This design was run with a modified .lib file in place of the original IHP SG13G2 PDK's. Gate delays, capacitances and power were changed (see the excerpt below), so these are not the results of the original IHP SG13G2. The PDK's .lef, .gds and wire RC files are unchanged.

### src/rtl/ras_pkg.sv
// ras_pkg: shared constants, FSM state encoding and the pointer-snapshot
// record for the return-address-stack controller.
package ras_pkg;

  localparam int DEPTH  = 32;          // RAS entries (power of 2)
  localparam int PTR_W  = 5;           // log2(DEPTH)
  localparam int CKPT   = 4;           // in-flight checkpoint slots (power of 2)
  localparam int CKPT_W = 2;           // log2(CKPT)

  // Saturation value for the live-entry counter.
  localparam logic [PTR_W:0] CNT_FULL = (PTR_W+1)'(DEPTH);

  typedef enum logic [1:0] {
    ST_INIT    = 2'd0,
    ST_RUN     = 2'd1,
    ST_RECOVER = 2'd2
  } state_t;

  // Pointer state captured at checkpoint allocation.
  typedef struct packed {
    logic [PTR_W-1:0] tos;
    logic [PTR_W:0]   count;
  } snap_t;

endpackage

### src/rtl/ras_stack_mem.sv
// ras_stack_mem: DEPTH x 32 return-address storage.
// Ports:
//   CLK      clock
//   wr_en    write strobe
//   wr_addr  write slot
//   wr_data  write data
//   rd_addr  read slot (top of stack, tos-1)
//   rd_data  combinational read data (reflects contents before this edge's write)
// Storage is deliberately not reset; the controller zero-sweeps it after reset.
module ras_stack_mem
  import ras_pkg::*;
(
  input  logic             CLK,
  input  logic             wr_en,
  input  logic [PTR_W-1:0] wr_addr,
  input  logic [31:0]      wr_data,
  input  logic [PTR_W-1:0] rd_addr,
  output logic [31:0]      rd_data
);

  logic [31:0] mem [DEPTH];

  always_ff @(posedge CLK) begin
    if (wr_en) mem[wr_addr] <= wr_data;
  end

  assign rd_data = mem[rd_addr];

endmodule

### src/rtl/ras_ctrl.sv
// ras_ctrl: sequences a circular return-address stack for the fetch-stage
// predictor. Arbitrates ID push, IF pop and EX resolve into one tos/count
// state, and keeps an in-order queue of pointer snapshots for rollback.
// Ports:
//   CLK, RESET                     clock, async active-high reset
//   push_valid/push_addr           ID-stage link push
//   pop_valid/pop_ready            IF-stage JR $ra pop handshake
//   pred_valid/pred_pc             registered prediction (one pulse per pop)
//   ckpt_alloc/ckpt_tag/ckpt_full  checkpoint allocation
//   resolve_valid/_tag/_mispredict EX resolution of the oldest checkpoint
//   count                          live entries 0..DEPTH
//   order_err                      sticky out-of-order / empty resolve flag
module ras_ctrl
  import ras_pkg::*;
(
  input  logic              CLK,
  input  logic              RESET,
  input  logic              push_valid,
  input  logic [31:0]       push_addr,
  input  logic              pop_valid,
  output logic              pop_ready,
  output logic              pred_valid,
  output logic [31:0]       pred_pc,
  input  logic              ckpt_alloc,
  output logic [CKPT_W-1:0] ckpt_tag,
  output logic              ckpt_full,
  input  logic              resolve_valid,
  input  logic [CKPT_W-1:0] resolve_tag,
  input  logic              resolve_mispredict,
  output logic [PTR_W:0]    count,
  output logic              order_err
);

  state_t            state_reg, state_next;
  logic [PTR_W-1:0]  sweep_reg;
  logic [PTR_W-1:0]  tos_reg, tos_next;
  logic [PTR_W:0]    count_reg, count_next;
  logic [CKPT_W-1:0] head_reg, head_next, tail_reg, tail_next;
  logic [CKPT_W:0]   used_reg, used_next;
  logic              pred_valid_reg, pred_valid_next;
  logic [31:0]       pred_pc_reg, pred_pc_next;
  logic              order_err_reg, order_err_next;
  logic              pop_ready_reg;

  snap_t             ckpt_slot [CKPT];
  snap_t             snap_wr, snap_head;

  logic              mem_we;
  logic [PTR_W-1:0]  mem_waddr;
  logic [31:0]       mem_wdata, mem_rdata;

  logic              run, res_hit, do_mispredict, do_commit, normal;
  logic              pop_acc, do_pop_hit, do_push, do_alloc;
  logic [PTR_W-1:0]  tos_after_pop, tos_after_push;
  logic [PTR_W:0]    count_after_pop, count_after_push;

  assign ckpt_full = (used_reg == (CKPT_W+1)'(CKPT));
  assign ckpt_tag  = tail_reg;
  assign snap_head = ckpt_slot[head_reg];

  ras_stack_mem u_mem (
    .CLK     (CLK),
    .wr_en   (mem_we),
    .wr_addr (mem_waddr),
    .wr_data (mem_wdata),
    .rd_addr (tos_reg - PTR_W'(1)),
    .rd_data (mem_rdata)
  );

  always_comb begin
    run           = (state_reg == ST_RUN);
    res_hit       = resolve_valid && (used_reg != '0) && (resolve_tag == head_reg);
    do_mispredict = run && res_hit && resolve_mispredict;
    do_commit     = run && res_hit && !resolve_mispredict;
    // A mispredict squashes every other same-cycle request. An order error
    // only raises the flag; the other requests still proceed.
    normal        = run && !do_mispredict;

    // Pop first, then push onto the result, then snapshot the result.
    pop_acc         = normal && pop_valid;
    do_pop_hit      = pop_acc && (count_reg != '0);
    tos_after_pop   = do_pop_hit ? tos_reg - PTR_W'(1) : tos_reg;
    count_after_pop = do_pop_hit ? count_reg - (PTR_W+1)'(1) : count_reg;

    do_push          = normal && push_valid;
    tos_after_push   = do_push ? tos_after_pop + PTR_W'(1) : tos_after_pop;
    count_after_push = (do_push && (count_after_pop != CNT_FULL))
                       ? count_after_pop + (PTR_W+1)'(1) : count_after_pop;

    do_alloc      = normal && ckpt_alloc && !ckpt_full;
    snap_wr.tos   = tos_after_push;
    snap_wr.count = count_after_push;

    tos_next   = do_mispredict ? snap_head.tos   : tos_after_push;
    count_next = do_mispredict ? snap_head.count : count_after_push;

    head_next = do_mispredict ? '0 : (do_commit ? head_reg + CKPT_W'(1) : head_reg);
    tail_next = do_mispredict ? '0 : (do_alloc  ? tail_reg + CKPT_W'(1) : tail_reg);
    used_next = do_mispredict ? '0
              : used_reg + (CKPT_W+1)'(do_alloc) - (CKPT_W+1)'(do_commit);

    order_err_next  = order_err_reg | (run && resolve_valid && !res_hit);
    pred_valid_next = do_pop_hit;
    pred_pc_next    = do_pop_hit ? mem_rdata : (pop_acc ? 32'd0 : pred_pc_reg);

    // During INIT the write port is owned by the zero sweep.
    mem_we    = (state_reg == ST_INIT) ? 1'b1      : do_push;
    mem_waddr = (state_reg == ST_INIT) ? sweep_reg : tos_after_pop;
    mem_wdata = (state_reg == ST_INIT) ? 32'd0     : push_addr;

    state_next = state_reg;
    case (state_reg)
      ST_INIT:    if (sweep_reg == PTR_W'(DEPTH-1)) state_next = ST_RUN;
      ST_RUN:     if (do_mispredict) state_next = ST_RECOVER;
      ST_RECOVER: state_next = ST_RUN;
      default:    state_next = ST_INIT;
    endcase
  end

  always_ff @(posedge CLK or posedge RESET) begin
    if (RESET) begin
      state_reg      <= ST_INIT;
      sweep_reg      <= '0;
      tos_reg        <= '0;
      count_reg      <= '0;
      head_reg       <= '0;
      tail_reg       <= '0;
      used_reg       <= '0;
      pred_valid_reg <= 1'b0;
      pred_pc_reg    <= '0;
      order_err_reg  <= 1'b0;
      pop_ready_reg  <= 1'b0;
    end else begin
      state_reg      <= state_next;
      sweep_reg      <= (state_reg == ST_INIT) ? sweep_reg + PTR_W'(1) : '0;
      tos_reg        <= tos_next;
      count_reg      <= count_next;
      head_reg       <= head_next;
      tail_reg       <= tail_next;
      used_reg       <= used_next;
      pred_valid_reg <= pred_valid_next;
      pred_pc_reg    <= pred_pc_next;
      order_err_reg  <= order_err_next;
      pop_ready_reg  <= (state_next == ST_RUN);
    end
  end

  // Snapshot slots hold data only; validity is tracked by head/tail/used.
  always_ff @(posedge CLK) begin
    if (do_alloc) ckpt_slot[tail_reg] <= snap_wr;
  end

  assign pop_ready  = pop_ready_reg;
  assign pred_valid = pred_valid_reg;
  assign pred_pc    = pred_pc_reg;
  assign count      = count_reg;
  assign order_err  = order_err_reg;

endmodule

### config.mk
export PLATFORM = ihp-sg13g2
export DESIGN_NAME = ras_ctrl
export DESIGN_NICKNAME = d
export VERILOG_FILES = /design/src/rtl/ras_pkg.sv /design/src/rtl/ras_stack_mem.sv /design/src/rtl/ras_ctrl.sv
export SDC_FILE = /design/constraint.sdc
export NUM_CORES = 1
export LEC_CHECK = 0
export BUFFER_PORTS_ARGS = -buffer_cell sg13g2_buf_1
export CAP_MARGIN = 0
export CORE_MARGIN = 22
export CORE_UTILIZATION = 60
export CTS_BUF_LIST = sg13g2_buf_16
export DETAILED_ROUTE_END_ITERATION = 8
export LIB_FILES = /design/modified/sg13g2_stdcell_typ_1p20V_25C.lib
export PLACE_DENSITY = 0.8
export SLEW_MARGIN = 20
export SYNTH_ARGS = -nofsm -noshare
export SYNTH_HDL_FRONTEND = slang
export SYNTH_SLANG_ARGS = --single-unit
### constraint.sdc
create_clock -name CLK -period 4.5 [get_ports CLK]
set_input_delay 0.45 -clock CLK [delete_from_list [all_inputs] [get_ports CLK]]
set_output_delay 0.45 -clock CLK [all_outputs]
set_load 0.05 [all_outputs]
### ihp-sg13g2_excerpts/config.mk
# Excerpt of ihp-sg13g2/config.mk
# The design's config.mk overrides what is set with ?=.
export DONT_USE_CELLS += \
sg13g2_lgcp_1 \
sg13g2_sighold \
sg13g2_slgcp_1 \
sg13g2_dfrbp_2
export CORE_MARGIN ?= 17.5
export PLACE_DENSITY ?= 0.65
export MIN_ROUTING_LAYER    ?= Metal2
export MAX_ROUTING_LAYER    ?= Metal5
### ihp-sg13g2_excerpts/tech.lef
# Excerpt of ihp-sg13g2/lef/sg13g2_tech.lef
LAYER Metal1
  TYPE ROUTING ;
  DIRECTION HORIZONTAL ;
  PITCH 0.42 ;
  WIDTH 0.16 ;
END Metal1
LAYER Metal2
  TYPE ROUTING ;
  DIRECTION VERTICAL ;
  PITCH 0.48 ;
  WIDTH 0.20 ;
END Metal2
LAYER Metal3
  TYPE ROUTING ;
  DIRECTION HORIZONTAL ;
  PITCH 0.42 ;
  WIDTH 0.20 ;
END Metal3
LAYER Metal4
  TYPE ROUTING ;
  DIRECTION VERTICAL ;
  PITCH 0.48 ;
  WIDTH 0.20 ;
END Metal4
LAYER Metal5
  TYPE ROUTING ;
  DIRECTION HORIZONTAL ;
  PITCH 0.42 ;
  WIDTH 0.20 ;
END Metal5
# Excerpt of ihp-sg13g2/lef/sg13g2_stdcell.lef
SITE CoreSite
  CLASS CORE ;
  SIZE 0.48 BY 3.78 ;
END CoreSite
### ihp-sg13g2_excerpts/setRC.tcl
# Excerpt of ihp-sg13g2/setRC.tcl
# Resistance in kohm and capacitance in pF, per um of wire. Final timing uses extracted values instead.
set_layer_rc -layer Metal2 -resistance 2.53519E-03 -capacitance 1.69121E-04
set_layer_rc -layer Metal3 -resistance 1.54329E-03 -capacitance 1.82832E-04
set_layer_rc -layer Metal4 -resistance 6.31424E-04 -capacitance 1.66454E-04
set_layer_rc -layer Metal5 -resistance 6.84051E-04 -capacitance 8.57431E-05
set_wire_rc -signal -resistance 2.07259E-03 -capacitance 1.73072E-04
set_wire_rc -clock -resistance 2.48603E-03 -capacitance 1.44812E-04
### ihp-sg13g2_excerpts/modified/cells.lib
/* modified .lib (not the original values) */
/* An excerpt, not the whole library; the values are the modified ones that the flow read. Cells:
   for some kinds of gate, the type with the most total area after synthesis of the first run. It
   also covers part of the worst setup path after layout of the first run. Some of that path's arcs
   have their delay table, with only the index points near the path's slews and loads. Of an arc's
   conditions, only those that set its delay on the path are kept. Further tables are examples, with
   their first few index points only. Other cells, attributes and tables are omitted. */
/* /design/modified/sg13g2_stdcell_typ_1p20V_25C.lib (modified) */
library (sg13g2_stdcell_typ_1p20V_25C) {
  delay_model : table_lookup;
  capacitive_load_unit (1,pf);
  leakage_power_unit : "1pW";
  time_unit : "1ns";
  voltage_unit : "1V";
  nom_voltage : 1.2;
  power_lut_template (POWER_7x7ds1) {
    variable_1 : input_transition_time;
    variable_2 : total_output_net_capacitance;
  }
  lu_table_template (TIMING_DELAY_7x7ds1) {
    variable_1 : input_net_transition;
    variable_2 : total_output_net_capacitance;
  }
  power_lut_template (passive_POWER_7x1ds1) {
    variable_1 : input_transition_time;
  }
  cell (sg13g2_a221oi_1) {
    area : 14.5152;
    pin (Y) {
      direction : "output";
      function : "!((A1*A2)+(B1*B2)+C1)";
      timing () {
        related_pin : "B1";
        timing_sense : negative_unate;
        timing_type : combinational;
        when : "(A1 * !A2 * B2 * !C1)";
        cell_rise (TIMING_DELAY_7x7ds1) {
          index_1 ("0.0186, 0.0966");
          index_2 ("0.0234, 0.039, 0.0648");
          values ( \
            "0.346591, 0.507531, 0.773306", \
            "0.381362, 0.542999, 0.809497" \
          );
        }
      }
    }
    pin (A1) {
      direction : "input";
      capacitance : 0.00261056;
    }
    pin (A2) {
      direction : "input";
      capacitance : 0.00264217;
    }
    pin (B1) {
      direction : "input";
      capacitance : 0.00257359;
    }
    pin (B2) {
      direction : "input";
      capacitance : 0.00265812;
    }
    pin (C1) {
      direction : "input";
      capacitance : 0.00251319;
    }
  }
  cell (sg13g2_a22oi_1) {
    area : 10.8486;
    cell_leakage_power : 215.241;
    pin (Y) {
      direction : "output";
      function : "!((A1*A2)+(B1*B2))";
    }
    pin (A1) {
      direction : "input";
      capacitance : 0.00273118;
    }
    pin (A2) {
      direction : "input";
      capacitance : 0.00272421;
    }
    pin (B1) {
      direction : "input";
      capacitance : 0.00267333;
    }
    pin (B2) {
      direction : "input";
      capacitance : 0.00265354;
    }
  }
  cell (sg13g2_and2_1) {
    area : 9.072;
    cell_leakage_power : 133.482;
    pin (X) {
      direction : "output";
      function : "(A*B)";
      timing () {
        related_pin : "A";
        timing_sense : positive_unate;
        timing_type : combinational;
        cell_rise (TIMING_DELAY_7x7ds1) {
          index_1 ("0.0186, 0.0966, 0.174");
          index_2 ("0.001, 0.0234");
          values ( \
            "0.0497231, 0.101311", \
            "0.0738654, 0.126184", \
            "0.0897082, 0.142646" \
          );
        }
      }
    }
    pin (A) {
      direction : "input";
      capacitance : 0.00269511;
    }
    pin (B) {
      direction : "input";
      capacitance : 0.00268829;
    }
  }
  cell (sg13g2_buf_1) {
    area : 7.2576;
    cell_leakage_power : 78.3251;
    pin (X) {
      direction : "output";
      function : "A";
      timing () {
        related_pin : "A";
        timing_sense : positive_unate;
        timing_type : combinational;
        cell_rise (TIMING_DELAY_7x7ds1) {
          index_1 ("0.174, 0.3294, 0.6408");
          index_2 ("0.0648, 0.108");
          values ( \
            "0.237612, 0.337355", \
            "0.263772, 0.363398", \
            "0.301819, 0.401075" \
          );
        }
      }
    }
    pin (A) {
      direction : "input";
      capacitance : 0.00291977;
    }
  }
  cell (sg13g2_dfrbpq_1) {
    area : 48.9888;
    cell_leakage_power : 658.566;
    pin (Q) {
      direction : "output";
      function : "IQ";
      timing () {
        related_pin : "CLK";
        timing_sense : non_unate;
        timing_type : rising_edge;
        cell_rise (TIMING_DELAY_7x7ds1) {
          index_1 ("0.0186, 0.0966");
          index_2 ("0.0648, 0.108, 0.18");
          values ( \
            "0.282863, 0.383279, 0.550587", \
            "0.314703, 0.415184, 0.5826" \
          );
        }
      }
    }
    pin (CLK) {
      direction : "input";
      capacitance : 0.00299125;
      internal_power () {
        rise_power (passive_POWER_7x1ds1) {
          index_1 ("0.0186, 0.0966");
          values ( \
            "0.0107154, 0.0103407" \
          );
        }
      }
    }
    pin (D) {
      direction : "input";
      capacitance : 0.00153319;
    }
    pin (RESET_B) {
      direction : "input";
      capacitance : 0.00549359;
    }
    ff (IQ,IQN) {
      clear : "RESET_B'";
      clocked_on : "CLK";
      next_state : "D";
    }
  }
  cell (sg13g2_inv_1) {
    area : 5.4432;
    cell_leakage_power : 59.223;
    pin (Y) {
      direction : "output";
      function : "!(A)";
      timing () {
        related_pin : "A";
        timing_sense : negative_unate;
        timing_type : combinational;
        cell_rise (TIMING_DELAY_7x7ds1) {
          index_1 ("0.0186, 0.0966, 0.174");
          index_2 ("0.001, 0.0234");
          values ( \
            "0.0185082, 0.0764072", \
            "0.0358501, 0.114641", \
            "0.0445134, 0.144927" \
          );
        }
      }
    }
    pin (A) {
      direction : "input";
      capacitance : 0.0026954;
    }
  }
  cell (sg13g2_mux2_1) {
    area : 18.144;
    cell_leakage_power : 201.998;
    pin (X) {
      direction : "output";
      function : "(!S*A0)+(S*A1)";
      timing () {
        related_pin : "S";
        timing_sense : negative_unate;
        timing_type : combinational;
        when : "(A0 * !A1)";
        cell_fall (TIMING_DELAY_7x7ds1) {
          index_1 ("0.0966, 0.174, 0.3294");
          index_2 ("0.001, 0.0234");
          values ( \
            "0.158233, 0.218957", \
            "0.177805, 0.238421", \
            "0.205879, 0.266582" \
          );
        }
      }
      internal_power () {
        related_pin : "S";
        rise_power (POWER_7x7ds1) {
          index_1 ("0.0186, 0.0966");
          index_2 ("0.001, 0.0234, 0.039");
          values ( \
            "0.0127982, 0.0133349, 0.0133737", \
            "0.0126695, 0.0131789, 0.0132612" \
          );
        }
      }
    }
    pin (A0) {
      direction : "input";
      capacitance : 0.00294738;
    }
    pin (A1) {
      direction : "input";
      capacitance : 0.00305769;
    }
    pin (S) {
      direction : "input";
      capacitance : 0.00535333;
    }
  }
  cell (sg13g2_nand2_1) {
    area : 7.2576;
    cell_leakage_power : 90.1826;
    pin (Y) {
      direction : "output";
      function : "!(A*B)";
    }
    pin (A) {
      direction : "input";
      capacitance : 0.00251076;
    }
    pin (B) {
      direction : "input";
      capacitance : 0.00259096;
    }
  }
  cell (sg13g2_nand2_2) {
    area : 10.8864;
    pin (Y) {
      direction : "output";
      function : "!(A*B)";
      timing () {
        related_pin : "A";
        timing_sense : negative_unate;
        timing_type : combinational;
        cell_fall (TIMING_DELAY_7x7ds1) {
          index_1 ("0.3294, 0.6408, 1.263");
          index_2 ("0.001, 0.0468, 0.078");
          values ( \
            "0.0862591, 0.296531, 0.390895", \
            "0.112255, 0.391806, 0.511593", \
            "0.148893, 0.528787, 0.686041" \
          );
        }
      }
    }
    pin (A) {
      direction : "input";
      capacitance : 0.00486471;
    }
    pin (B) {
      direction : "input";
      capacitance : 0.00497042;
    }
  }
  cell (sg13g2_nor2_1) {
    area : 7.2576;
    cell_leakage_power : 80.4358;
    pin (Y) {
      direction : "output";
      function : "!(A+B)";
      timing () {
        related_pin : "A";
        timing_sense : negative_unate;
        timing_type : combinational;
        cell_rise (TIMING_DELAY_7x7ds1) {
          index_1 ("0.0966, 0.174, 0.3294");
          index_2 ("0.039, 0.0648, 0.108");
          values ( \
            "0.229414, 0.345465, 0.539306", \
            "0.251492, 0.367619, 0.561641", \
            "0.293757, 0.412519, 0.607138" \
          );
        }
      }
    }
    pin (A) {
      direction : "input";
      capacitance : 0.00319271;
    }
    pin (B) {
      direction : "input";
      capacitance : 0.00306501;
    }
  }
  cell (sg13g2_o21ai_1) {
    area : 9.072;
    cell_leakage_power : 105.111;
    pin (Y) {
      direction : "output";
      function : "!((A1+A2)*B1)";
      timing () {
        related_pin : "A1";
        timing_sense : negative_unate;
        timing_type : combinational;
        cell_rise (TIMING_DELAY_7x7ds1) {
          index_1 ("0.0186, 0.0966, 0.174");
          index_2 ("0.001, 0.0234");
          values ( \
            "0.0608258, 0.203501", \
            "0.086767, 0.232989", \
            "0.103634, 0.258226" \
          );
        }
      }
      internal_power () {
        related_pin : "B1";
        rise_power (POWER_7x7ds1) {
          index_1 ("0.0186, 0.0966, 0.174");
          index_2 ("0.001, 0.0234, 0.039");
          values ( \
            "0.00246838, 0.00321691, 0.0032058", \
            "0.00224484, 0.0028729, 0.0029297", \
            "0.00246096, 0.00266206, 0.0028608" \
          );
        }
      }
    }
    pin (A1) {
      direction : "input";
      capacitance : 0.0030344;
    }
    pin (A2) {
      direction : "input";
      capacitance : 0.00300654;
    }
    pin (B1) {
      direction : "input";
      capacitance : 0.00288867;
    }
  }
  cell (sg13g2_or2_1) {
    area : 9.072;
    cell_leakage_power : 106.852;
    pin (X) {
      direction : "output";
      function : "(A+B)";
    }
    pin (A) {
      direction : "input";
      capacitance : 0.00261688;
    }
    pin (B) {
      direction : "input";
      capacitance : 0.00243495;
    }
  }
  cell (sg13g2_or4_1) {
    area : 14.5152;
    pin (X) {
      direction : "output";
      function : "(A+B+C+D)";
      timing () {
        related_pin : "C";
        timing_sense : positive_unate;
        timing_type : combinational;
        cell_rise (TIMING_DELAY_7x7ds1) {
          index_1 ("0.0966, 0.174");
          index_2 ("0.039, 0.0648");
          values ( \
            "0.218471, 0.291718", \
            "0.246411, 0.319629" \
          );
        }
      }
    }
    pin (A) {
      direction : "input";
      capacitance : 0.00274312;
    }
    pin (B) {
      direction : "input";
      capacitance : 0.00264698;
    }
    pin (C) {
      direction : "input";
      capacitance : 0.00261225;
    }
    pin (D) {
      direction : "input";
      capacitance : 0.00252523;
    }
  }
  cell (sg13g2_tiehi) {
    area : 7.2576;
    cell_leakage_power : 88.2605;
    pin (L_HI) {
      direction : "output";
      function : "1";
    }
  }
  cell (sg13g2_xnor2_1) {
    area : 14.5152;
    cell_leakage_power : 266.831;
    pin (Y) {
      direction : "output";
      function : "!(A^B)";
    }
    pin (A) {
      direction : "input";
      capacitance : 0.00601532;
    }
    pin (B) {
      direction : "input";
      capacitance : 0.00544449;
    }
  }
  cell (sg13g2_xor2_1) {
    area : 14.5152;
    pin (X) {
      direction : "output";
      function : "(A^B)";
      timing () {
        related_pin : "A";
        timing_sense : positive_unate;
        timing_type : combinational;
        when : "!B";
        cell_rise (TIMING_DELAY_7x7ds1) {
          index_1 ("0.174, 0.3294, 0.6408");
          index_2 ("0.001, 0.0234");
          values ( \
            "0.101545, 0.202241", \
            "0.129454, 0.229597", \
            "0.169341, 0.270786" \
          );
        }
      }
    }
    pin (A) {
      direction : "input";
      capacitance : 0.00614744;
    }
    pin (B) {
      direction : "input";
      capacitance : 0.0054951;
    }
  }
}
# results with the modified .lib
# Cells and area after synthesis of the first run, for the excerpt's cell types
[synth_cell_usage] cell_type="dfrbpq_1" n=1127 area_um2=55210.4
[synth_cell_usage] cell_type="mux2_1" n=1189 area_um2=21573.2
[synth_cell_usage] cell_type="o21ai_1" n=227 area_um2=2059.3
[synth_cell_usage] cell_type="buf_1" n=264 area_um2=1916.0
[synth_cell_usage] cell_type="a22oi_1" n=126 area_um2=1366.9
[synth_cell_usage] cell_type="a221oi_1" n=87 area_um2=1262.8
[synth_cell_usage] cell_type="nor2_1" n=122 area_um2=885.4
[synth_cell_usage] cell_type="nand2_1" n=110 area_um2=798.3
[synth_cell_usage] cell_type="and2_1" n=86 area_um2=780.2
[synth_cell_usage] cell_type="inv_1" n=80 area_um2=435.5
[synth_cell_usage] cell_type="xnor2_1" n=12 area_um2=174.2
[synth_cell_usage] cell_type="or2_1" n=18 area_um2=163.3
[synth_cell_usage] cell_type="xor2_1" n=9 area_um2=130.6
[synth_cell_usage] cell_type="or4_1" n=6 area_um2=87.1
[synth_cell_usage] cell_type="nand2_2" n=3 area_um2=32.7
[synth_cell_usage] cell_type="tiehi" n=1 area_um2=7.3
[synth_cell_usage] cell_type="types not in the excerpt (26)" n=709 area_um2=12154.7
[synth_cell_usage] cell_type="total" n=4176 area_um2=99037.9

# Worst setup path after layout of the first run, arc by arc
# Extracted parasitics: loads include the wires, and delays are computed at the effective capacitance, not at the whole load.
[layout_path_start] path_kind="flip-flop to flip-flop" launch_clock_arrival_ns=0.3594
[layout_arcs] cell_type="dfrbpq_1" pins="CLK to Q" edges="rise to rise" input_wire_delay_ns=0.0000 in_slew_ns=0.0201 load_cap_pF=0.0745 arc_delay_ns=0.3053
[layout_arcs] cell_type="xor2_1" pins="A to X" edges="rise to rise" input_wire_delay_ns=0.0003 in_slew_ns=0.2560 load_cap_pF=0.0164 arc_delay_ns=0.1850
[layout_arcs] cell_type="or4_1" pins="C to X" edges="rise to rise" input_wire_delay_ns=0.0001 in_slew_ns=0.1347 load_cap_pF=0.0480 arc_delay_ns=0.2566
[layout_arcs] cell_type="nand3_1" pins="B to Y" edges="rise to fall" input_wire_delay_ns=0.0021 in_slew_ns=0.2054 load_cap_pF=0.0036 arc_delay_ns=0.1357
[layout_arcs] cell_type="a221oi_1" pins="B1 to Y" edges="fall to rise" input_wire_delay_ns=0.0000 in_slew_ns=0.0861 load_cap_pF=0.0396 arc_delay_ns=0.5436
[layout_arcs] cell_type="nand2_2" pins="A to Y" edges="rise to fall" input_wire_delay_ns=0.0008 in_slew_ns=0.6324 load_cap_pF=0.0319 arc_delay_ns=0.2984
[layout_arcs] cell_type="nor2_1" pins="A to Y" edges="fall to rise" input_wire_delay_ns=0.0003 in_slew_ns=0.2467 load_cap_pF=0.0520 arc_delay_ns=0.3298
[layout_arcs] cell_type="buf_1" pins="A to X" edges="rise to rise" input_wire_delay_ns=0.0001 in_slew_ns=0.3448 load_cap_pF=0.0984 arc_delay_ns=0.3413
[layout_arcs] cell_type="buf_1" pins="A to X" edges="rise to rise" input_wire_delay_ns=0.0015 in_slew_ns=0.3347 load_cap_pF=0.0892 arc_delay_ns=0.3190
[layout_arcs] cell_type="mux2_1" pins="S to X" edges="rise to fall" input_wire_delay_ns=0.0027 in_slew_ns=0.3039 load_cap_pF=0.0042 arc_delay_ns=0.2099
[layout_capture] arrival_time_ns=3.2919 t_required_ns=4.7513 setup_slack_ns=1.4594

# results with the modified .lib
==> qor.yml, run 1 <==
synthesis:
  yosys.area.top_type: "dfrbpq_1"
  seq_area_frac_synth_pct: 55.7
  ys_seq_elements: 1127
  syn_area_sq_um: 99000
  synth.distinct_cells: 42
  syn_area_per_cell_sq_um: 23.7
  yosysTopAreaCellShare_pct: 55.7
  yosys_warnings: 1
  synthTopCellsByArea: "dfrbpq_1, mux2_1, mux4_1"
  synthFlopType: "dfrbpq_1"
  syn_inst: 4176
final_layout:
  largest_reg_flops: 1024
  layout_common_cells: "mux2_1, dfrbpq_1, tiehi"
  drive_gt1_share_pct: 4.22
  syn_to_final_growth_pct: 16.0
  finalNetCount: 5600
  instances_no_fill: 5572
  fill_cells: 6703
  layout_commonest_cell: "mux2_1"
  final_util_pct: 69.9
route:
  num_vias: 37000
  drt-wirelength-per-cell_um: 39.9
  final_antenna_net_count: 0
  drc: 0
  wl_metal3_mm: 103
  dr.first_iter.drc_count: 2767
  viasPerCell: 6.65
  wl_metal4_mm: 13.1
  first_pass_iters: 5
  finalWirelength_mm: 222
  wl_metal2_mm: 105
timing:
  finalSetupViolations: 0
  drv_slew: 0
  slew-limit-headroom_pct: 64.9
  rsz0062_at_grt: "false"
  finalClockSkew_ns: 0.0119
  drv_fanout: 2
  min_period_ns: 3.04
  finalHoldViolations: 0
  fin_ws_ns: 1.46
  finalCritPeriodShare_pct: 67.6
  final.setup.tns_ns: 0
  tightest_slew_ns: 0.879
  max_freq_mhz: 329
global_route:
  grt_pass1_vias: 37900
  overflow: 0
  grt_use_total_pct: 13.9
  grt_pass1_wl_mm: 320
  antenna_found_initial: 0
  grt_start_max_net_pins: 17
placed_design:
  place.gp.congestion: 0.491
  dp.cells: 5367
  dpl_worst_slack_ns: 1.38
  hpwlAfterDp_mm: 163
  portBuffers: 84
floorplan:
  dieArea_sq_um: 203000
  rows: 107
  tap_cells: 0
  dieWidth_um: 450
  io-pin-count: 85
  initial_core_util_pct: 60.3
  core-area_sq_um: 164000
  die_h_um: 450
worst_setup_path:
  required_ns: 4.75
  cp_max_fo: 8
  cp-end-kind: "register"
  critPathLaunchType: "register"
  critical_path_class: "register to register"
  crit_arrival_ns: 3.29
pwr:
  power.density_nw_per_um2: 353
  p_clk_share_pct: 23.9
  combPwrFrac_pct: 30.6
  cellLeakagePower_uw: 5.28
  switching_power_uw: 10600
  ir_worst_vdd_v: 0.00633
  p_seq_share_pct: 45.5
  power_switching_share_pct: 26.2
  p_total_uw: 40600
  internal_power_uw: 30000
clock_tree:
  clk_path_buf_depth: 4
  htreeDepth: 5
  clkTransAtPathRegs_ns: 0.02
  cts.sinks: 1127
  hold_buffers: 0
  cts_resized: 0
  clock_latency_ns: 0.36
  postCtsSetupBuffers: 0
  cts_root_buf: "buf_16"
  cts-buffers-inserted: 190
  tritoncts: "built"
run:
  cap_viol_max_count: 0
worst_hold_path:
  hp-class: "register to register"
outcome:
  status: "finished with violations"
  violations: "max-fanout violations"
[worst paths after layout]
| kind | to | depth (start not counted) | from | slack [ns] |
|---|---|---|---|---|
| hold reg to reg | pred_pc[17]$_DFFE_PP0P_ | 2 | pred_pc[17]$_DFFE_PP0P_ | 0.25 |
| hold / removal | pred_pc[17]$_DFFE_PP0P_ | 2 | pred_pc[17]$_DFFE_PP0P_ | 0.25 |
| setup reg to reg | u_mem.mem[17][24]$_DFFE_PP_ | 9 | head_reg[0]$_DFFE_PP0P_ | 1.46 |
| max in group asynchronous | pred_pc[13]$_DFFE_PP0P_ | 6 | RESET | 3.04 |
| min in group asynchronous | order_err$_DFF_PP0_ | 2 | RESET | 0.33 |
| setup / recovery | u_mem.mem[17][24]$_DFFE_PP_ | 9 | head_reg[0]$_DFFE_PP0P_ | 1.46 |
[layer usage]
| metal | GRT usage, % | share of wire (%) |
|---|---|---|
| Metal2 | 32.2 | 47 |
| Metal3 | 23.3 | 46 |
| Metal4 | 0.844 | 5.9 |
| Metal5 | 0.125 | 0.46 |
[metrics by stage]
step	hold slack, ns	instance area, sq um
3_3_place_gp	0.244	106000
4_1_cts	0.247	115000
5_1_grt	0.253	115000
3_5_place_dp	0.248	106000
6_report	0.252	115000
2_1_floorplan	0.248	107000
[worst max-delay path, stage by stage (launching register included)]
cell and delay [ns]:
dfrbpq_1 0.31, xor2_1 0.18, or4_1 0.26, nand3_1 0.14, a221oi_1 0.54, nand2_2 0.30
nor2_1 0.33, buf_1 0.34, buf_1 0.32, mux2_1 0.21
[final cells by class]
| type | count | area [sq um] | area share (%) |
|---|---|---|---|
| Antenna cell | 1 | 5.44 | 0.00474 |
| Inverter | 82 | 454 | 0.395 |
| Timing Repair Buffer | 626 | 4570 | 3.98 |
| Multi-Input combinational cell | 2464 | 37700 | 32.8 |
| Sequential cell | 1127 | 55200 | 48.1 |
| Clock buffer | 203 | 9210 | 8.02 |
| Clock inverter | 1 | 5.44 | 0.00474 |
| Tie cell | 1068 | 7750 | 6.75 |
[synth_stat cells, types with 23 or more instances]
cell type,instances
a21o_1,23
a21oi_1,121
a221oi_1,87
a22oi_1,126
and2_1,86
buf_1,264
buf_2,103
buf_4,55
buf_8,72
dfrbpq_1,1127
inv_1,80
mux2_1,1189
mux4_1,131
nand2_1,110
nand2b_1,31
nand3_1,49
nor2_1,122
nor3_1,41
o21ai_1,227
[cells by family (layout without fill, tap and decap cells)]
logic type / count (synthesis) / count (layout) / share of synthesized area (%)
AOI/OAI and AO/OA: 587 / 587 / 6.18
xor gates and xnor gates: 21 / 21 / 0.308
buffers and inverters: 584 / 912 / 6.22
DFF: 1127 / 1127 / 55.7
muxes: 1320 / 1320 / 26.8
other: 1 / 1069 / 0.00733
and+or+nand+nor: 536 / 536 / 4.71
[power groups by stage]
stage	combinational, uW	sequential (uW)	clock (uW)
finish	12400	18500	9720
global route	13100	18700	10000
CTS	12200	18400	9680
detailed placement	12100	18500	0
global placement	12000	18400	0
floorplan	9310	18200	0
(Power assumes the default switching activity.)
==> run 2: changes to the inputs <==
==> constraint.sdc (replaced) <==
create_clock -name CLK -period 2.8 [get_ports CLK]
set_input_delay 0.28 -clock CLK [delete_from_list [all_inputs] [get_ports CLK]]
set_output_delay 0.28 -clock CLK [all_outputs]
set_load 0.05 [all_outputs]
# results with the modified .lib
==> run 2 against run 1 <==
Effect of this change:
- the flow still finishes with violations (max-fanout violations)
- routed wire length grew 1.3%
- critical path depth is the same
- combinational power grew 64%
- final cell count grew 1.4%
- register-to-register slack lost 1.4 ns
- sequential cell count is the same
- total power grew 61%
- count of clock-buffer cells in the layout is the same
- clock power grew 60%
==> qor.yml, run 2 (synthesized netlist as in run 1, its figures left out) <==
global_route:
  overflow: 0  # unchanged
  grt_pass1_wl_mm: 323  # was 320 mm
  grt_pass1_vias: 38500  # was 37900
  grt_use_total_pct: 14.0  # was 13.9%
  antenna_found_initial: 0  # unchanged
  grt_start_max_net_pins: 17  # unchanged
placed_design:
  hpwlAfterDp_mm: 165  # was 163 mm
  placed_area_sq_um: 107000  # was 106000 sq um
  portBuffers: 84  # unchanged
  place.gp.congestion: 0.504  # was 0.491
  dpl_worst_slack_ns: 0.0266  # was 1.38 ns
pwr:
  ir_worst_vdd_v: 0.0173  # was 0.00633 V
  p_total_uw: 65600  # was 40600 uW
  power.density_nw_per_um2: 565  # was 353 nW/um^2
  cellLeakagePower_uw: 5.19  # was 5.28 uW
clock_tree:
  hold_buffers: 0  # unchanged
  clock_latency_ns: 0.37  # was 0.36 ns
  tritoncts: "built"  # unchanged
  cts_root_buf: "buf_16"  # unchanged
  cts-buffers-inserted: 190  # unchanged
  postCtsSetupBuffers: 0  # unchanged
  clkTransAtPathRegs_ns: 0.02  # about the same
  cts_resized: 0  # unchanged
  clk_path_buf_depth: 4  # unchanged
  htreeDepth: 5  # unchanged
  cts.sinks: 1127  # unchanged
floorplan:
  core-area_sq_um: 164000  # unchanged
  die_h_um: 450  # unchanged
  dieArea_sq_um: 203000  # unchanged
  initial_core_util_pct: 60.3  # unchanged
  tap_cells: 0  # unchanged
  io-pin-count: 85  # unchanged
  rows: 107  # unchanged
  dieWidth_um: 450  # unchanged
worst_hold_path:
  whs_endpoint: "head_reg[1]$_DFFE_PP0P_"  # was pred_pc[17]$_DFFE_PP0P_
  worstHoldPathCells: 4  # was 2
  hp-class: "input port to register"  # was register to register
  hold_start: "resolve_mispredict"  # was pred_pc[17]$_DFFE_PP0P_
route:
  num_vias: 37100  # was 37000
  drc: 0  # unchanged
  finalWirelength_mm: 225  # was 222 mm
  wl_metal4_mm: 14.4  # was 13.1 mm
  wl_metal3_mm: 103  # about the same
  viasPerCell: 6.56  # was 6.65
  top_layer_used: "Metal5"  # unchanged
  wl_metal2_mm: 107  # was 105 mm
  dr.first_iter.drc_count: 2840  # was 2767
  drt-wirelength-per-cell_um: 39.9  # about the same
  final_antenna_net_count: 0  # unchanged
  first_pass_iters: 8  # was 5
final_layout:
  layout_common_cells: "mux2_1, dfrbpq_1, tiehi"  # unchanged
  finalNetCount: 5680  # was 5600
  final_util_pct: 70.7  # was 69.9%
  antenna_cells: 0  # was 1
  drive_gt1_share_pct: 6.41  # was 4.22%
  fill_cells: 6632  # was 6703
  layout_commonest_cell: "mux2_1"  # unchanged
  largest_reg_flops: 1024  # unchanged
  design_area_sq_um: 116000  # was 115000 sq um
  syn_to_final_growth_pct: 17.2  # was 16.0%
worst_setup_path:
  crit_top_cell: "buf_1"  # unchanged
  path_buf_inv: 2  # unchanged
  timing.rr.start: "state_reg[0]$_DFF_PP0_"  # was head_reg[0]$_DFFE_PP0P_
  critPathLaunchType: "register"  # unchanged
  cp-end-kind: "register"  # unchanged
  critical_path_class: "register to register"  # unchanged
  cp_cell_sequence: "nand3b_1 > a21oi_2 > nand3_1 > a221oi_1 > buf_1 > nand2_2 > nor2_1 > buf_1 > mux2_1"  # was xor2_1 > or4_1 > nand3_1 > a221oi_1 > nand2_2 > nor2_1 > buf_1 > buf_1 > mux2_1
  cp_max_fo: 7  # was 8
  required_ns: 3.06  # was 4.75 ns
  cp_top_family: "simple AND/OR/NAND/NOR gates"  # unchanged
  slowest_delay_ns: 0.60  # was 0.54 ns
  cpMaxStageDelayCell: "nor2_1"  # was a221oi_1
  crit_arrival_ns: 2.97  # was 3.29 ns
  ff2ff_path_depth: 9  # unchanged
  timing.rr.end: "u_mem.mem[0][8]$_DFFE_PP_"  # was u_mem.mem[17][24]$_DFFE_PP_
  r2r_setup_slack_ns: 0.09  # was 1.46 ns
timing:
  finalHoldViolations: 0  # unchanged
  finalSetupViolations: 0  # unchanged
  fin_hold_ws_ns: 0.174  # was 0.252 ns
  min_period_ns: 2.71  # was 3.04 ns
  tightest_slew_ns: 0.898  # was 0.879 ns
  fin_ws_ns: 0.0898  # was 1.46 ns
  rsz0062_at_grt: "true"  # was false
  max_freq_mhz: 369  # was 329 MHz
  finalCritPeriodShare_pct: 96.8  # was 67.6%
  drv_slew: 0  # unchanged
  drv_fanout: 1  # was 2
  finalClockSkew_ns: 0.0133  # was 0.0119 ns
  slew-limit-headroom_pct: 64.2  # was 64.9%
run:
  cap_viol_max_count: 0  # unchanged
outcome:
  violations: "max-fanout violations"  # unchanged
  status: "finished with violations"  # unchanged
==> run 2: cell type report <==
| class | instances | area [sq um] | share of cell area, % |
|---|---|---|---|
| clock buffers | 203 | 9210 | 7.93 |
| clock inverters | 1 | 5.44 | 0.00469 |
| inverters | 82 | 454 | 0.391 |
| multi-input cells | 2464 | 37700 | 32.5 |
| flip-flops and latches | 1127 | 55200 | 47.6 |
| tie cells | 1068 | 7750 | 6.68 |
| repair buffers | 706 | 5780 | 4.98 |
==> run 2: tightest hold or removal path, stage by stage <==
cell,delay (ns)
buf_1,0.08
nor2_1,0.03
o21ai_1,0.07
o21ai_1,0.04
==> run 2: worst max path at each step <==
| stage | from | endpoint | cells after the start |
|---|---|---|---|
| global placement | pop_valid | u_mem.mem[1][8]$_DFFE_PP_ | 9 |
| detailed placement | pop_valid | u_mem.mem[1][20]$_DFFE_PP_ | 9 |
| global route | state_reg[0]$_DFF_PP0_ | u_mem.mem[0][11]$_DFFE_PP_ | 9 |
| floorplan | state_reg[0]$_DFF_PP0_ | u_mem.mem[10][10]$_DFFE_PP_ | 14 |
| finish | state_reg[0]$_DFF_PP0_ | u_mem.mem[0][8]$_DFFE_PP_ | 9 |
| CTS | state_reg[0]$_DFF_PP0_ | u_mem.mem[1][2]$_DFFE_PP_ | 8 |
==> run 2: report_power, final <==
group	internal, uW	switching (uW)	total, uW
combinational	10800	9500	20300
clock	9830	5750	15600
sequential	27800	1940	29700
==> run 2: stage by stage <==
step / cells / setup TNS, ns
5_1_grt: 5651 / -2.58
6_report: 5651 / 0
3_3_place_gp: 5447 / 0
3_5_place_dp: 5447 / 0
4_1_cts: 5651 / 0
2_1_floorplan: 5243 / 0
==> run 2: routing by layer <==
layer	track usage, %	vias up
Metal4	1.32	66
Metal1	-	17900
Metal2	32.1	17600
Metal3	23.5	1584
Metal5	0.160	-
==> run 3: changes to the inputs <==
--- a/config.mk
+++ b/config.mk
@@ -8,11 +8,12 @@
 export BUFFER_PORTS_ARGS = -buffer_cell sg13g2_buf_1
 export CAP_MARGIN = 0
 export CORE_MARGIN = 22
-export CORE_UTILIZATION = 60
+export CORE_UTILIZATION = 56
 export CTS_BUF_LIST = sg13g2_buf_16
 export DETAILED_ROUTE_END_ITERATION = 8
 export LIB_FILES = /design/modified/sg13g2_stdcell_typ_1p20V_25C.lib
-export PLACE_DENSITY = 0.8
+export MAX_ROUTING_LAYER = Metal4
+export PLACE_DENSITY_LB_ADDON = 0.08
 export SLEW_MARGIN = 20
 export SYNTH_ARGS = -nofsm -noshare
 export SYNTH_HDL_FRONTEND = slang
==> constraint.sdc (replaced) <==
create_clock -name CLK -period 2.26 [get_ports CLK]
set_input_delay 0.226 -clock CLK [delete_from_list [all_inputs] [get_ports CLK]]
set_output_delay 0.226 -clock CLK [all_outputs]
set_load 0.05 [all_outputs]
# results with the modified .lib
==> run 3 against run 2 <==
Effect of this change:
- the flow still finishes with violations (max-fanout violations)
- routed wire length is 1.3% higher
- sequential cell count unchanged
- clock skew up 0.00098 ns
- critical path depth is the same
- final cell count up 0.92%
- die area is 6.4% higher
- first-iteration DRC count down 20%
- critical endpoint is now pred_pc[25]$_DFFE_PP0P_
==> qor.yml, run 3 (synthesized netlist as in run 1, its figures left out) <==
final_layout:
  drive_gt1_share_pct: 7.70  # was 6.41%
  final_util_pct: 66.3  # was 70.7%
  multi_input_comb_area_sq_um: 37700  # about the same
  finalNetCount: 5731  # was 5680
  syn_to_final_growth_pct: 18.0  # was 17.2%
  fill_cells: 7822  # was 6632
  ff_latch_area_sq_um: 55200  # about the same
  layout_common_cells: "mux2_1, dfrbpq_1, tiehi"  # unchanged
  largest_reg_flops: 1024  # unchanged
  layout_commonest_cell: "mux2_1"  # unchanged
route:
  wl_metal4_mm: 8.93  # was 14.4 mm
  final_antenna_net_count: 0  # unchanged
  drt-wirelength-per-cell_um: 40.0  # was 39.9 um
  wl_metal2_mm: 110  # was 107 mm
  viasPerCell: 6.41  # was 6.56
  finalWirelength_mm: 228  # was 225 mm
  first_pass_iters: 7  # was 8
  wl_metal3_mm: 109  # was 103 mm
  drc: 0  # unchanged
  dr.first_iter.drc_count: 2277  # was 2840
  num_vias: 36600  # was 37100
outcome:
  violations: "max-fanout violations"  # unchanged
  status: "finished with violations"  # unchanged
timing:
  tightest_slew_ns: 0.524  # was 0.898 ns
  finalCritPeriodShare_pct: 95.8  # was 96.8%
  max_freq_mhz: 462  # was 369 MHz
  drv_fanout: 2  # was 1
  fin_hold_ws_ns: 0.117  # was 0.174 ns
  slew-limit-headroom_pct: 79.1  # was 64.2%
  finalHoldViolations: 0  # unchanged
  min_period_ns: 2.17  # was 2.71 ns
  finalClockSkew_ns: 0.0143  # was 0.0133 ns
  finalSetupViolations: 0  # unchanged
  drv_slew: 0  # unchanged
worst_setup_path:
  crit_arrival_ns: 2.41  # was 2.97 ns
  ff2ff_path_depth: 9  # unchanged
  critPathLaunch: "tos_reg[0]$_DFF_PP0_"  # was state_reg[0]$_DFF_PP0_
  timing.rr.end: "pred_pc[25]$_DFFE_PP0P_"  # was u_mem.mem[0][8]$_DFFE_PP_
  cp_max_fo: 8  # was 7
  cp-end-kind: "register"  # unchanged
  r2r_setup_slack_ns: 0.09  # about the same
  slowest_delay_ns: 0.50  # was 0.60 ns
  endpoint: "pred_pc[25]$_DFFE_PP0P_"  # was u_mem.mem[0][8]$_DFFE_PP_
  timing.rr.start: "tos_reg[0]$_DFF_PP0_"  # was state_reg[0]$_DFF_PP0_
  required_ns: 2.51  # was 3.06 ns
  cp_cell_sequence: "buf_2 > buf_1 > nand2_1 > or2_1 > o21ai_1 > mux2_1 > a221oi_1 > a221oi_1 > o21ai_1"  # was nand3b_1 > a21oi_2 > nand3_1 > a221oi_1 > buf_1 > nand2_2 > nor2_1 > buf_1 > mux2_1
  critical_path_class: "register to register"  # unchanged
  critPathLaunchType: "register"  # unchanged
  cpMaxStageDelayCell: "nand2_1"  # was nor2_1
global_route:
  grt_start_max_net_pins: 17  # unchanged
  overflow: 0  # unchanged
  antenna_found_initial: 0  # unchanged
  grt_pass1_wl_mm: 326  # was 323 mm
  grt_pass1_vias: 38400  # was 38500
  grt_use_total_pct: 18.5  # was 14.0%
run:
  cap_viol_max_count: 0  # unchanged
pwr:
  power.density_nw_per_um2: 698  # was 565 nW/um^2
  p_clk_share_pct: 23.8  # about the same
  ir_worst_vdd_v: 0.0228  # was 0.0173 V
  power_switching_share_pct: 26.3  # was 26.2%
  internal_power_uw: 60100  # was 48400 uW
  p_seq_share_pct: 45.0  # was 45.3%
  combPwrFrac_pct: 31.2  # was 30.9%
  cellLeakagePower_uw: 6.17  # was 5.19 uW
  switching_power_uw: 21400  # was 17200 uW
placed_design:
  portBuffers: 84  # unchanged
  hpwlAfterDp_mm: 170  # was 165 mm
  place.gp.congestion: 0.608  # was 0.504
floorplan:
  dieWidth_um: 465  # was 450 um
  tap_cells: 0  # unchanged
  rows: 111  # was 107
  dieArea_sq_um: 216000  # was 203000 sq um
  core-area_sq_um: 176000  # was 164000 sq um
  io-pin-count: 85  # unchanged
  die_h_um: 465  # was 450 um
  initial_core_util_pct: 56.2  # was 60.3%
clock_tree:
  clock_latency_ns: 0.37  # about the same
  htreeDepth: 5  # unchanged
  tritoncts: "built"  # unchanged
  clkTransAtPathRegs_ns: 0.02  # about the same
  cts_root_buf: "buf_16"  # unchanged
  cts.sinks: 1127  # unchanged
  clk_path_buf_depth: 4  # unchanged
  cts-buffers-inserted: 190  # unchanged
worst_hold_path:
  hp-class: "input port to register"  # unchanged
==> run 3: worst min path at each step <==
stage                             from                         end  depth (start not counted)
2_1_floorplan   sweep_reg[1]$_DFF_PP0_      sweep_reg[1]$_DFF_PP0_                          2
3_3_place_gp       order_err$_DFF_PP0_         order_err$_DFF_PP0_                          1
3_5_place_dp   pred_pc[31]$_DFFE_PP0P_     pred_pc[31]$_DFFE_PP0P_                          2
4_1_cts                   push_addr[3]  u_mem.mem[12][3]$_DFFE_PP_                          3
5_1_grt                   push_addr[3]  u_mem.mem[11][3]$_DFFE_PP_                          3
6_report                    ckpt_alloc       used_reg[0]$_DFF_PP0_                          4
==> run 3: power groups by stage <==
stage / clock network [uW] / logic, uW / registers (uW)
CTS: 19400 / 25200 / 36700
global route: 20100 / 26900 / 37100
global placement: 0 / 24800 / 36800
detailed placement: 0 / 25000 / 36900
finish: 19400 / 25500 / 36700
floorplan: 0 / 18500 / 36200
==> run 3: critical path: cells and delay by family, from the launching register on <==
family	cells	cell delay, ns
and+or+nand+nor	2	0.70
AOI/OAI and AO/OA	4	0.57
buffers and inverters	2	0.40
DFF	1	0.25
muxes	1	0.11
==> run 3: final cells by class <==
class                      instances  share of cell area [%]
tie                             1068                    6.63
clock inverter                     1                 0.00466
inverter                          82                   0.388
sequential                      1127                    47.2
timing repair buffer             757                    5.60
antenna                            1                 0.00466
clock buffer                     203                    7.88
multi-input combinational       2464                    32.3
==> run 3: stage by stage <==
stage | worst slack [ns] | TNS [ns] | std cells | power (uW) | area (sq um)
global placement | -0.0285 | -0.0285 | 5482 | 61600 | 107000
detailed placement | -0.0317 | -0.474 | 5482 | 61900 | 107000
global route | -0.0160 | -0.0413 | 5702 | 84100 | 117000
floorplan | 0.504 | 0 | 5243 | 54800 | 107000
CTS | 0.00214 | 0 | 5687 | 81200 | 117000
finish | 0.0944 | 0 | 5703 | 81600 | 117000
==> run 3: repair_timing <==
item | CTS | global route
cloned | 0 | 0
gates resized for setup | 1 | 12
hold buffers | 0 | 0
setup buffers | 1 | 15
endpoints found under the setup margin | 3 | 378
pin swaps | 0 | 8
hold endpoints to repair | 0 | 0
==> run 3: metal layers <==
metal | vias up | part of all wire [%] | GRT usage (%)
Metal1 | 18000 | - | -
Metal2 | 17500 | 48 | 30.5
Metal3 | 1119 | 48 | 23.4
Metal4 | 0 | 3.9 | 0.491
Metal5 | - | 0 | -
